**config.mk**
```make
export PLATFORM = ihp-sg13g2
export DESIGN_NAME = mux_nx1_stream
export DESIGN_NICKNAME = d
export VERILOG_FILES = /design/src/rtl/mux_nx1_stream_pkg.sv /design/src/rtl/mux_nx1_stream_rr_arbiter.sv /design/src/rtl/mux_nx1_stream.sv
export SDC_FILE = /design/constraint.sdc
export NUM_CORES = 1
export LEC_CHECK = 0
export ABC_CLOCK_PERIOD_IN_PS = 2800
export BUFFER_PORTS_ARGS = -buffer_cell sg13g2_buf_1
export CAP_MARGIN = 40
export CORE_ASPECT_RATIO = 1.75
export CORE_MARGIN = 20
export CORE_UTILIZATION = 25
export DETAILED_ROUTE_END_ITERATION = 6
export MAX_ROUTING_LAYER = Metal4
export PLACE_DENSITY_LB_ADDON = 0.25
export SYNTH_ARGS = -nofsm -noshare
export SYNTH_HDL_FRONTEND = slang
export SYNTH_HIERARCHICAL = 1
export SYNTH_SLANG_ARGS = --single-unit
export TNS_END_PERCENT = 20
```
**constraint.sdc**
```tcl
create_clock -name clk -period 2.8 [get_ports clk]
set_clock_uncertainty 0.1 [all_clocks]
set_input_delay 0.56 -clock clk [delete_from_list [all_inputs] [get_ports clk]]
set_output_delay 0.56 -clock clk [all_outputs]
set_load 0.03 [all_outputs]
```
**src/rtl/mux_nx1_stream_pkg.sv**
```systemverilog
// Shared definitions for the N-to-1 streaming mux family: default widths,
// lane-count helper and the arbitration mode encoding.
package mux_nx1_stream_pkg;

   localparam int LEN_DEF   = 8;
   localparam int SEL_W_DEF = 2;

   typedef enum logic {
      MODE_SEL = 1'b0,
      MODE_RR  = 1'b1
   } mode_e;

   // Number of lanes addressed by a select field of the given width.
   function automatic int lanes(input int sel_w);
      return int'(32'd1 << sel_w);
   endfunction

endpackage

```
**src/rtl/mux_nx1_stream_rr_arbiter.sv**
```systemverilog
// Round-robin arbiter: grants the first requesting lane after ptr, wrapping
// from the last lane back to lane 0. Purely combinational.
module rr_arbiter
   import mux_nx1_stream_pkg::*;
#(
   parameter  int SEL_W  = SEL_W_DEF,
   localparam int NUM_IN = lanes(SEL_W)
) (
   input  logic [NUM_IN-1:0] req,
   input  logic [SEL_W-1:0]  ptr,
   output logic [NUM_IN-1:0] grant,
   output logic [SEL_W-1:0]  idx,
   output logic              any
);

   logic [NUM_IN-1:0] grant_s;
   logic [SEL_W-1:0]  idx_s;

   // Search ptr+1 .. ptr+NUM_IN; the SEL_W-bit add wraps modulo NUM_IN.
   always_comb begin
      logic [SEL_W-1:0] lane_s;
      logic             hit_s;
      logic             found_s;
      grant_s = {NUM_IN{1'b0}};
      idx_s   = {SEL_W{1'b0}};
      lane_s  = {SEL_W{1'b0}};
      hit_s   = 1'b0;
      found_s = 1'b0;
      for (int k = 1; k <= NUM_IN; k++) begin
         lane_s          = ptr + SEL_W'(k);
         hit_s           = req[lane_s] & ~found_s;
         grant_s[lane_s] = hit_s;
         idx_s           = hit_s ? lane_s : idx_s;
         found_s         = found_s | req[lane_s];
      end
   end

   assign grant = grant_s;
   assign idx   = idx_s;
   assign any   = |req;

endmodule

```
**src/rtl/mux_nx1_stream.sv**
```systemverilog
// N-to-1 streaming multiplexer with valid/ready handshakes, a registered
// output stage and runtime choice between fixed select and round-robin.
module mux_nx1_stream
   import mux_nx1_stream_pkg::*;
#(
   parameter  int LEN    = LEN_DEF,
   parameter  int SEL_W  = SEL_W_DEF,
   localparam int NUM_IN = lanes(SEL_W)
) (
   input  logic                  clk,
   input  logic                  reset,
   input  logic [NUM_IN*LEN-1:0] in_data,
   input  logic [NUM_IN-1:0]     in_valid,
   output logic [NUM_IN-1:0]     in_ready,
   input  logic [SEL_W-1:0]      sel,
   input  logic                  rr_en,
   output logic [LEN-1:0]        out_data,
   output logic [SEL_W-1:0]      out_src,
   output logic                  out_valid,
   input  logic                  out_ready
);

   logic [NUM_IN-1:0] arb_grant_s;
   logic [SEL_W-1:0]  arb_idx_s;
   logic              arb_any_s;
   logic [NUM_IN-1:0] grant_s;
   logic [SEL_W-1:0]  src_s;
   logic              load_s;
   logic              xfer_s;
   mode_e             mode_s;

   logic [LEN-1:0]    out_data_r;
   logic [SEL_W-1:0]  out_src_r;
   logic              out_valid_r;
   logic [SEL_W-1:0]  rr_ptr_r;

   rr_arbiter #(.SEL_W(SEL_W)) u_arb (
      .req   (in_valid),
      .ptr   (rr_ptr_r),
      .grant (arb_grant_s),
      .idx   (arb_idx_s),
      .any   (arb_any_s)
   );

   assign mode_s = mode_e'(rr_en);

   // Grant selection: arbiter result in round-robin mode, else the selected lane only.
   always_comb begin
      grant_s = {NUM_IN{1'b0}};
      src_s   = sel;
      case (mode_s)
         MODE_RR: begin
            grant_s = arb_grant_s;
            src_s   = arb_idx_s;
         end
         MODE_SEL: begin
            grant_s[sel] = in_valid[sel];
            src_s        = sel;
         end
         default: begin
            grant_s = {NUM_IN{1'b0}};
            src_s   = sel;
         end
      endcase
   end

   // The output register accepts a word when empty or draining this cycle.
   assign load_s   = ~out_valid_r | out_ready;
   assign in_ready = grant_s & {NUM_IN{load_s}};
   assign xfer_s   = |(in_ready & in_valid);

   // Output stage and round-robin pointer; a reset drops any held word.
   always_ff @(posedge clk) begin
      if (reset) begin
         out_valid_r <= 1'b0;
         out_data_r  <= {LEN{1'b0}};
         out_src_r   <= {SEL_W{1'b0}};
         rr_ptr_r    <= {SEL_W{1'b1}};
      end else if (xfer_s) begin
         out_valid_r <= 1'b1;
         out_data_r  <= in_data[int'(src_s)*LEN +: LEN];
         out_src_r   <= src_s;
         if (mode_s == MODE_RR) begin
            rr_ptr_r <= src_s;
         end else begin
            rr_ptr_r <= rr_ptr_r;
         end
      end else if (out_valid_r && out_ready) begin
         out_valid_r <= 1'b0;
      end else begin
         out_valid_r <= out_valid_r;
      end
   end

   assign out_data  = out_data_r;
   assign out_src   = out_src_r;
   assign out_valid = out_valid_r;

endmodule

```
=== Yosys cells after proc, flatten, opt, wreduce, memory -nomap -nowiden ===
Cells that the tools add are included.

* Input bits: 42
* Register bits: 13
* Word-level logic and storage cells: 73
* Output and inout bits: 15

* Add/sub/neg operators: 3
* $lt $le $gt $ge: 10
* Reductions and logical operators: 9
* Shift-type cells: 1
* Bitwise gates (word level): 15
* Multiplexer cells: 31

{| class="wikitable"
|+ Operator list
! cell !! number
|-
| indexed part select 32 x 6 -> 8 bit || 1
|-
| bitwise AND 4 bit || 4
|-
| < comparator 2 x 3 -> 1 bit, second input constant || 5
|-
| bitwise mux 4 bit || 3
|-
| two-way mux 1 bit || 12
|-
| binary-select mux 1 bit (select 2 bit) || 5
|-
| demux 1 bit (select 2 bit) || 5
|-
| greater-or-equal comparator 2 x 1 -> 1 bit, second input constant || 5
|-
| two-way mux 2 bit || 4
|-
| case mux 4 bit (2 select lines) || 1
|-
| logical AND 1 bit || 6
|-
| inverter 1 bit || 5
|-
| adder 2 bit, second input constant || 2
|-
| case mux 2 bit (2 select lines) || 1
|-
| OR reduction 4 bit || 1
|-
| bitwise AND 1 bit || 3
|-
| bitwise OR 1 bit || 3
|-
| adder 2 x 1 -> 2 bit, second input constant || 1
|-
| AND reduction 2 bit || 1
|-
| nonzero test 2 bit || 1
|}

=== Logic depth before layout (Yosys ltp) ===
Gate-level depths: netlist (run 1).

* Word-level depth: 14
* Gate-level depth with buffers: 9
* Mapped depth without buffers: 7

=== Modules after synthesis ===
Netlist (run 1), hierarchy kept.

{| class="wikitable"
|+ Modules (own cells, without submodules)
! module !! times used !! cells each !! sequential area each (µm²) !! area an instance (µm²)
|-
| mux_nx1_stream || 1 || 93 || 636.9 || 1774.3
|-
| rr_arbiter || 1 || 38 || 0.0 || 337.4
|}

=== Worst setup path after synthesis (run 1) ===
Ideal clock, no wire load.

* Path kind: input to output
* Start point: input in_valid[2]
* End point: output in_ready[1]
* Cell stages on the path: 5
* Data required time: 2.140 ns
* Data arrival time: 1.129 ns
* Path buffers: 0
* Setup slack: 1.011 ns
* Path through: nor2_1 o21ai_1 a21oi_1 nand2_1 a21oi_1

* Cells in the longest elaborated chain, start to end: 9
* Elaborated cells on any way between the ends: 25
* Those cells by class: 14 x mux; 11 x bitwise

{| class="wikitable"
|+ Ends and longest elaborated chain
! what !! RTL line !! text
|-
| from (decl) || mux_nx1_stream.sv:13 || <nowiki>input logic [NUM_IN-1:0] in_valid,</nowiki>
|-
| binary-select mux 1 bit (select 2 bit) || mux_nx1_stream_rr_arbiter.sv:31, mux_nx1_stream_rr_arbiter.sv:34 ||
|-
| two-way mux 1 bit (implied by the code) || mux_nx1_stream_rr_arbiter.sv:31, mux_nx1_stream_rr_arbiter.sv:34 ||
|-
| inverter 1 bit / bitwise OR 1 bit (equally long branches) || mux_nx1_stream_rr_arbiter.sv:31, mux_nx1_stream_rr_arbiter.sv:34 ||
|-
| bitwise AND 1 bit (tied with other cells) || mux_nx1_stream_rr_arbiter.sv:31 || <nowiki>hit_s = req[lane_s] & ~found_s;</nowiki>
|-
| bitwise mux 4 bit (tied with other cells) || mux_nx1_stream_rr_arbiter.sv:32 || <nowiki>grant_s[lane_s] = hit_s;</nowiki>
|-
| bitwise mux 4 bit / bitwise AND 1 bit (equally long branches) || mux_nx1_stream_rr_arbiter.sv:32, mux_nx1_stream_rr_arbiter.sv:31 ||
|-
| bitwise mux 4 bit * || mux_nx1_stream_rr_arbiter.sv:32 ||
|-
| net arb_grant_s[1] || mux_nx1_stream.sv:23 || <nowiki>logic [NUM_IN-1:0] arb_grant_s;</nowiki>
|-
| case mux 4 bit (2 select lines) * || mux_nx1_stream.sv:51 || <nowiki>case (mode_s)</nowiki>
|-
| bitwise AND 4 bit * || mux_nx1_stream.sv:69 || <nowiki>assign in_ready = grant_s & {NUM_IN{load_s}};</nowiki>
|-
| to (decl) || mux_nx1_stream.sv:14 || <nowiki>output logic [NUM_IN-1:0] in_ready,</nowiki>
|}

The timed path passes the listed nets; every way through them passes the cells marked *. The select of a mux whose other input is x is not followed.

=== Worst setup path in the final report (run 1) ===
* Start point: input in_valid[1]
* End point: register out_data_r[2], in the netlist out_data[2]

* Cells in the longest elaborated chain, start to end: 11
* Elaborated cells on any way between the ends: 33
* Those cells by class: 1 x shift; 19 x mux; 12 x bitwise; 1 x reduce/logical

{| class="wikitable"
|+ Ends and longest elaborated chain
! what !! RTL line !! text
|-
| binary-select mux 1 bit (select 2 bit) || mux_nx1_stream_rr_arbiter.sv:31, mux_nx1_stream_rr_arbiter.sv:34 ||
|-
| two-way mux 1 bit (implied by the code) || mux_nx1_stream_rr_arbiter.sv:31, mux_nx1_stream_rr_arbiter.sv:34 ||
|-
| inverter 1 bit / bitwise OR 1 bit (equally long branches) || mux_nx1_stream_rr_arbiter.sv:31, mux_nx1_stream_rr_arbiter.sv:34 ||
|-
| bitwise AND 1 bit (tied with other cells) || mux_nx1_stream_rr_arbiter.sv:31 ||
|-
| bitwise mux 4 bit (tied with other cells) || mux_nx1_stream_rr_arbiter.sv:32 ||
|-
| bitwise mux 4 bit / bitwise AND 1 bit (equally long branches) || mux_nx1_stream_rr_arbiter.sv:32, mux_nx1_stream_rr_arbiter.sv:31 ||
|-
| bitwise mux 4 bit * || mux_nx1_stream_rr_arbiter.sv:32 ||
|-
| net arb_grant_s[2] || mux_nx1_stream.sv:23 ||
|-
| case mux 4 bit (2 select lines) * || mux_nx1_stream.sv:51 ||
|-
| bitwise AND 4 bit * || mux_nx1_stream.sv:69 ||
|-
| bitwise AND 4 bit * || mux_nx1_stream.sv:70 || <nowiki>assign xfer_s = |(in_ready & in_valid);</nowiki>
|-
| OR reduction 4 bit * || mux_nx1_stream.sv:70 ||
|-
| to (signal assigned) || mux_nx1_stream.sv:76 || <nowiki>out_data_r <= {LEN{1'b0}};</nowiki>
|-
| to (signal assigned) || mux_nx1_stream.sv:81 || <nowiki>out_data_r <= in_data[int'(src_s)*LEN +: LEN];</nowiki>
|-
| to (decl) || mux_nx1_stream.sv:32 || <nowiki>logic [LEN-1:0] out_data_r;</nowiki>
|}

Marked as above.
A chain may end at the register's enable or synchronous reset.

==> results of run 1 <==
-- power breakdown --
group / internal [mW] / switching, mW
Clock: 0.0406 / 0.0398
Sequential: 0.271 / 0.00782
Combinational: 0.0804 / 0.0891
Total: 0.392 / 0.137
-- layout by cell type (no fill, tap or decap), types with 6 or more instances in the layout --
cell type	n
inv_1	9
nor2b_1	6
a21oi_2	10
nand3b_1	10
o21ai_1	19
a21oi_1	8
buf_1	69
nor2_1	9
mux4_1	9
dfrbpq_1	13
tiehi	13
-- worst paths after layout --
path | start | end | cells after the start
max | in_valid[1] | out_data[2] | 10
min | out_data[3] | out_data[3] | 2
max reg2reg | rr_ptr_r[1] | out_data[2] | 9
min reg2reg | out_data[3] | out_data[3] | 2
-- worst min-delay path, stage by stage, from the launching register on --
cell and delay [ns]:
dfrbpq_1 0.19, nand3b_1 0.05, a21oi_2 0.05
-- registers in the layout (all words and copies together) (netlist names) --
signal     flops
out_data       8
out_src        2
out_valid      1
rr_ptr_r       2
-- per-layer routing --
metal / wire length [um] / vias to the layer above
Metal5: 0 / -
Metal3: 2550 / 13
Metal4: 51 / 0
Metal2: 2440 / 512
Metal1: - / 643
-- final cells by class --
type                    instances  area (um2)
clock buffers                   3        43.5
clock inverters                 1        5.44
fillers                       578        5470
inverters                       8        43.5
multi-input cells              99        1300
flip-flops and latches         13         637
tie cells                      13        94.3
repair buffers                 70         510
-- metrics by stage --
step                area, um2  power, mW  hold WS, ns  setup slack (ns)  cells
finish                   2630      0.529        0.220             0.546    207
detailed placement       2580      0.453        0.208             0.384    203
global route             2630      0.556        0.231             0.401    207
floorplan                2190      0.410        0.282              1.03    142
CTS                      2630      0.535        0.223             0.562    207
global placement         2580      0.455        0.205             0.408    203
==> impl_metrics.tcl, run 1 <==
set metrics [dict create \
    outcome "finished, final reports clean" \
    syn2layout_area_growth_pct 25.1 \
    syn_avg_cell_area_um2 16.2 \
    n_antenna_cell 0 \
    antenna_found_initial 0 \
    wire_per_inst_um 24.4 \
    clk_pin_slew_worst_paths_ns 0.05 \
    syn_area_um2 2100 \
    drc 0 \
    dpl.hpwl_um 4370 \
    grt_pass1_vias 1182 \
    critical_path_class "in -> reg" \
    pin_count 57 \
    power.density_nw_per_um2 201 \
    crit_chain "buf_1 -> buf_1 -> inv_1 -> a21oi_1 -> nor3_1 -> a22oi_1 -> a221oi_1 -> buf_1 -> o21ai_1 -> a21oi_2" \
    dieHeight_um 161 \
    fin_crit_ns 2.25 \
    ir_drop_mv 2.43 \
    slew_headroom_pct 81.1 \
    rsz0062_at_grt "no" \
    finalSetupTns_ns 0 \
    ys_warn_count 4 \
    cts_max_path_buffers 2 \
    vias 1168 \
    slew_viol_final 0 \
    cpMaxStageDelayCell "a221oi_1" \
    htreeDepth 1 \
    tightest_slew_ns 0.474 \
    utilization_pct 32.5 \
    ant_nets 0 \
    hold_viol_final 0 \
    p_leak_nw 343 \
    fp.dieW_um 109 \
    drv_fanout 0 \
    drive_above_1_share_pct 7.73 \
    timing.fmax_mhz 444 \
    cp_num_buf_inv 4 \
    grt_pass1_wl_um 7680 \
    metal3_usage_pct 6.67 \
    cp-end-kind "register" \
    die-area_um2 17600 \
    rrSetupSlack_ns 0.83 \
    globalRoutemetal4Util_pct 0 \
    groute.usage.overall_pct 5.42 \
    n_tap_cell 0 \
    critical_path.top_delay_family "compound AO/OA/AOI/OAI gates" \
    core.rowCount 31 \
    numCtsBuffers 3 \
    crit_fanout 8 \
    clock_sinks 13 \
    wl_um 5040 \
    drtIter0Drc 35 \
    crit_top_cell "buf_1" \
    initial_core_util_pct 26.0 \
    gp_congestion 0.761 \
    syn-instance-count 130 \
    period_share_pct 80.5 \
    cts_hold_buffers 0 \
    setup_viol 0 \
    slowest_delay_ns 0.43 \
    start_kind "input pin" \
    crit_arrival_ns 2.21 \
    cts_tree "done" \
    cts_resized 0 \
    portBuffers 56 \
    core_region_area_um2 8100 \
    worstPathRequired_ns 2.75 \
    first_pass_iters 4 \
    overflow 0 \
    grt_max_degree 9 \
    final_nets 250 \
    drv_cap 0 \
    metal2_usage_pct 9.12 \
    cts_setup_buffers 0 \
    cts-root-buf "buf_4" \
    hold_class "reg -> reg" \
    clock_latency_ns 0.17 \
    via_per_inst 5.64 \
    grt_busiest_layer "Metal2" \
]
Note: power is estimated with default switching activity, not from simulation.
==> run 2: changes to the inputs <==
ABC_CLOCK_PERIOD_IN_PS = 2200   (was 2800)
clock period = 2.2 ns   (was 2.8 ns; I/O delays follow)
==> run 2 against run 1 <==
- final cell count stayed put
- die area did not move
- global-route usage grew 0.15 points
- highest routed layer unchanged
- via count grew 2.8%
- largest power group unchanged
- critical endpoint is now out_data[6]
- total power grew 27%
- count of clock-buffer cells in the layout unchanged
- design area increased by 0.21%
==> impl_metrics.tcl, run 2 (synthesis results as in run 1) <==
set metrics [dict create \
    critical_path_class "in -> reg" \
    worstPathRequired_ns 2.15 \
    rsz0062_at_grt "no" \
    layout_commonest_cell "buf_1" \
    n_antenna_cell 0 \
    clock_sinks 13 \
    dieHeight_um 161 \
    finalSetupTns_ns 0 \
    setup_slack_ns 0.382 \
    timing.rr.end "out_data[6]" \
    cts-root-buf "buf_4" \
    p_comb_share_pct 32.1 \
    cts_tree "done" \
    rrSetupSlack_ns 0.43 \
    wire_per_inst_um 25.0 \
    core_region_area_um2 8100 \
    outcome "finished, final reports clean" \
    portBuffers 56 \
    groute.usage.overall_pct 5.56 \
    start_kind "input pin" \
    cts_setup_buffers 0 \
    via_per_inst 5.80 \
    seqPwrFrac_pct 53.1 \
    swShare_pct 25.5 \
    min_from "out_src[1]" \
    min_to "out_src[1]" \
    first_pass_iters 4 \
    drv_cap 0 \
    clock_latency_ns 0.17 \
    numCtsBuffers 3 \
    p_leak_nw 349 \
    slew_headroom_pct 91.2 \
    timing.fmax_mhz 550 \
    crit_fanout 8 \
    layout_common_cells "buf_1 (69), o21ai_1 (19), dfrbpq_1 (13), tiehi (13)" \
    drive_above_1_share_pct 7.73 \
    wl_um 5180 \
    syn2layout_area_growth_pct 25.3 \
    die-area_um2 17600 \
    clk_pin_slew_worst_paths_ns 0.05 \
    p_int_mw 0.500 \
    power.density_nw_per_um2 255 \
    cp-end-kind "register" \
    hold_class "reg -> reg" \
    largest_register_ffs 8 \
    grt_pass1_vias 1228 \
    crit_arrival_ns 1.77 \
    tightest_slew_ns 0.221 \
    drtIter0Drc 54 \
    cts_hold_buffers 0 \
    pin_count 57 \
    ir_drop_mv 1.50 \
    overflow 0 \
    period_share_pct 82.6 \
    gp_congestion 0.759 \
    vias 1201 \
    setup_viol 0 \
    pre_cts_slack_ns 0.192 \
    antenna_found_initial 0 \
    fin_crit_ns 1.82 \
    ant_nets 0 \
    cts_max_path_buffers 2 \
    dpl.hpwl_um 4640 \
    grt_max_degree 9 \
    htreeDepth 1 \
    drc 0 \
    hold_depth 2 \
    n_tap_cell 0 \
    p_sw_mw 0.171 \
    initial_core_util_pct 26.0 \
    r2r-start "rr_ptr_r[1]" \
    final_nets 250 \
    core.rowCount 31 \
    grt_pass1_wl_um 7830 \
    cts_resized 0 \
    slew_viol_final 0 \
    hold_viol_final 0 \
    drv_fanout 0 \
    p_clk_share_pct 14.8 \
    ff2ff_path_depth 10 \
    fp.dieW_um 109 \
]
run 2: routing by layer:
| layer | vias up | GRT usage, % | wire length, um |
|---|---|---|---|
| Metal1 | 644 | - | - |
| Metal2 | 523 | 9.69 | 2430 |
| Metal3 | 34 | 6.61 | 2540 |
| Metal4 | 0 | 0 | 217 |
| Metal5 | - | - | 0 |
run 2: how the worst max path moves through the flow:
stage / startpoint / to / cells after the start
5_1_grt: in_valid[2] / out_src[1] / 10
2_1_floorplan: in_valid[2] / out_data[0] / 8
3_5_place_dp: in_valid[2] / out_src[1] / 10
6_report: in_valid[2] / out_data[6] / 10
3_3_place_gp: in_valid[2] / out_data[2] / 10
4_1_cts: in_valid[2] / out_src[1] / 10
run 2: through the flow:
step	util, %	area, um2	hold slack [ns]	total power, mW	std cells
final	32.6	2640	0.214	0.672	207
after global routing	32.6	2640	0.234	0.704	207
after detailed placement	32.0	2590	0.208	0.579	203
after global placement	32.0	2590	0.205	0.579	203
after floorplan	-	2190	0.282	0.522	142
after CTS	32.6	2640	0.221	0.679	207
run 2: power groups by stage:
stage	combinational (mW)	clock [mW]	sequential, mW
final	0.216	0.0994	0.357
after global routing	0.233	0.112	0.359
after CTS	0.218	0.104	0.357
after detailed placement	0.217	0	0.362
after global placement	0.218	0	0.362
after floorplan	0.145	0	0.377
run 2: critical path: stages:
cell	delay, ns
buf_1	0.13
nor2_1	0.15
o21ai_1	0.09
a21oi_1	0.12
a22oi_1	0.12
a221oi_1	0.13
buf_1	0.20
buf_1	0.19
o21ai_1	0.11
a21oi_2	0.08
run 2: final cells by class:
type | count | area, um2
Clock buffer | 3 | 43.5
Clock inverter | 1 | 5.44
Fill cell | 551 | 5460
Inverter | 8 | 43.5
Multi-Input combinational cell | 99 | 1300
Sequential cell | 13 | 637
Tie cell | 13 | 94.3
Timing Repair Buffer | 70 | 515
==> run 3: changes to the inputs <==
ABC_CLOCK_PERIOD_IN_PS = 1800   (was 2200)
clock period = 1.8 ns   (was 2.2 ns; I/O delays follow)
==> run 3 against run 2 <==
- clock power is 26% higher
- critical path depth shrank 2
- sequential cell count did not move
- largest cell class unchanged
- total power grew 24%
- first-iteration DRC count is 41% higher
- combinational power is 27% higher
- setup slack got worse by 0.27 ns
==> impl_metrics.tcl, run 3 (synthesis results as in run 1) <==
set metrics [dict create \
    clk_pin_slew_worst_paths_ns 0.05 \
    cts-root-buf "buf_4" \
    initial_core_util_pct 26.0 \
    seqPwrFrac_pct 52.1 \
    regArea_um2 637 \
    hold_class "reg -> reg" \
    drv_cap 0 \
    ff2ff_path_depth 10 \
    layout_common_cells "buf_1 (69), o21ai_1 (19), dfrbpq_1 (13), tiehi (13)" \
    grt_pass1_wl_um 7650 \
    htreeDepth 1 \
    r2r-start "rr_ptr_r[1]" \
    vias 1158 \
    worstPathRequired_ns 1.34 \
    drc 0 \
    critical_path_class "reg -> out" \
    crit_start "rr_ptr_r[1]" \
    wl_um 5090 \
    cts_max_path_buffers 2 \
    numCtsBuffers 3 \
    ir_drop_mv 2.03 \
    grt_max_degree 9 \
    dpl.hpwl_um 4480 \
    overflow 0 \
    first_pass_iters 4 \
    rrSetupSlack_ns 0.23 \
    n_antenna_cell 0 \
    n_tap_cell 0 \
    cp-end-kind "primary output" \
    crit_fanout 7 \
    via_per_inst 5.44 \
    gp_congestion 0.744 \
    p_int_mw 0.621 \
    core_region_area_um2 8100 \
    core.rowCount 31 \
    groute.usage.overall_pct 5.50 \
    drive_above_1_share_pct 10.3 \
    drtIter0Drc 76 \
    layout_commonest_cell "buf_1" \
    wire_per_inst_um 23.9 \
    crit_arrival_ns 1.23 \
    timing.rr.end "out_data[2]" \
    nFillCells 548 \
    rsz0062_at_grt "no" \
    portBuffers 56 \
    timing.fmax_mhz 592 \
    ant_nets 0 \
    start_kind "register" \
    hold_viol_final 0 \
    p_sw_mw 0.213 \
    whs_ns 0.218 \
    die-area_um2 17600 \
    period_share_pct 93.9 \
    final_nets 256 \
    syn2layout_area_growth_pct 29.3 \
    setup_viol 0 \
    clock_latency_ns 0.17 \
    finalSetupTns_ns 0 \
    p_clk_share_pct 15.0 \
    cts_setup_buffers 0 \
    clock_sinks 13 \
    swShare_pct 25.5 \
    pin_count 57 \
    p_leak_nw 344 \
    largest_register_ffs 8 \
    slew_headroom_pct 92.0 \
    cp-endpoint "in_ready[1]" \
    slew_viol_final 0 \
    dieHeight_um 161 \
    cts_tree "done" \
    grt_pass1_vias 1245 \
    drv_fanout 0 \
    antenna_found_initial 0 \
    fp.dieW_um 109 \
    power.density_nw_per_um2 307 \
    p_comb_share_pct 32.9 \
    multiInputGateArea_um2 1300 \
    outcome "finished, final reports clean" \
    fin_crit_ns 1.69 \
    tightest_slew_ns 0.201 \
]
==> run 3: cell type report <==
cell class / count / area share (%)
Sequential cell: 13 / 23.4
Tie cell: 13 / 3.47
Clock buffer: 3 / 1.60
Timing Repair Buffer: 76 / 22.0
Clock inverter: 1 / 0.200
Inverter: 8 / 1.60
Multi-Input combinational cell: 99 / 47.7
==> run 3: repair_timing <==
item	in CTS	in global routing
endpoints found under the hold margin	0	0
endpoints found under the setup margin	0	1
resized for setup	0	1
hold buffers	0	0
==> run 3: worst min path at each step <==
stage                           start     endpoint  slack (ns)  depth (start not counted)
after floorplan            out_src[0]   out_src[0]        0.28                          2
after global placement    out_data[5]  out_data[5]        0.21                          2
after detailed placement  out_data[5]  out_data[5]        0.21                          2
after CTS                 out_data[5]  out_data[5]        0.22                          2
after global routing      out_data[1]  out_data[1]        0.24                          2
final                     out_data[5]  out_data[5]        0.22                          2
==> run 3: layer usage <==
metal,up-vias,GRT usage [%],wire length (um)
Metal1,652,-,-
Metal3,12,6.71,2560
Metal5,-,-,0
Metal4,0,0,63
Metal2,494,9.34,2470
==> run 3: worst max-delay path, stage by stage, from the launching register on <==
cell and delay [ns]:
dfrbpq_1 0.24, buf_2 0.14, and2_1 0.10, o21ai_1 0.07
a21oi_1 0.10, buf_1 0.09, nand2_1 0.05, a21oi_1 0.09
buf_1 0.17
==> run 3: power groups by stage <==
stage          clock (mW)  combinational [mW]  sequential, mW
2_1_floorplan           0               0.178           0.460
3_3_place_gp            0               0.278           0.441
3_5_place_dp            0               0.277           0.441
4_1_cts             0.130               0.278           0.435
5_1_grt             0.140               0.298           0.437
6_report            0.125               0.274           0.435
==> run 3: metrics by stage <==
step	utilization (%)	setup WS [ns]	power (mW)	area, um2	std cells
global placement	33.0	0.0490	0.719	2670	209
CTS	33.6	0.0588	0.843	2720	213
detailed placement	33.0	0.0538	0.718	2670	209
global route	33.6	0.0243	0.876	2720	213
finish	33.6	0.110	0.834	2720	213
floorplan	-	0.265	0.638	2190	142
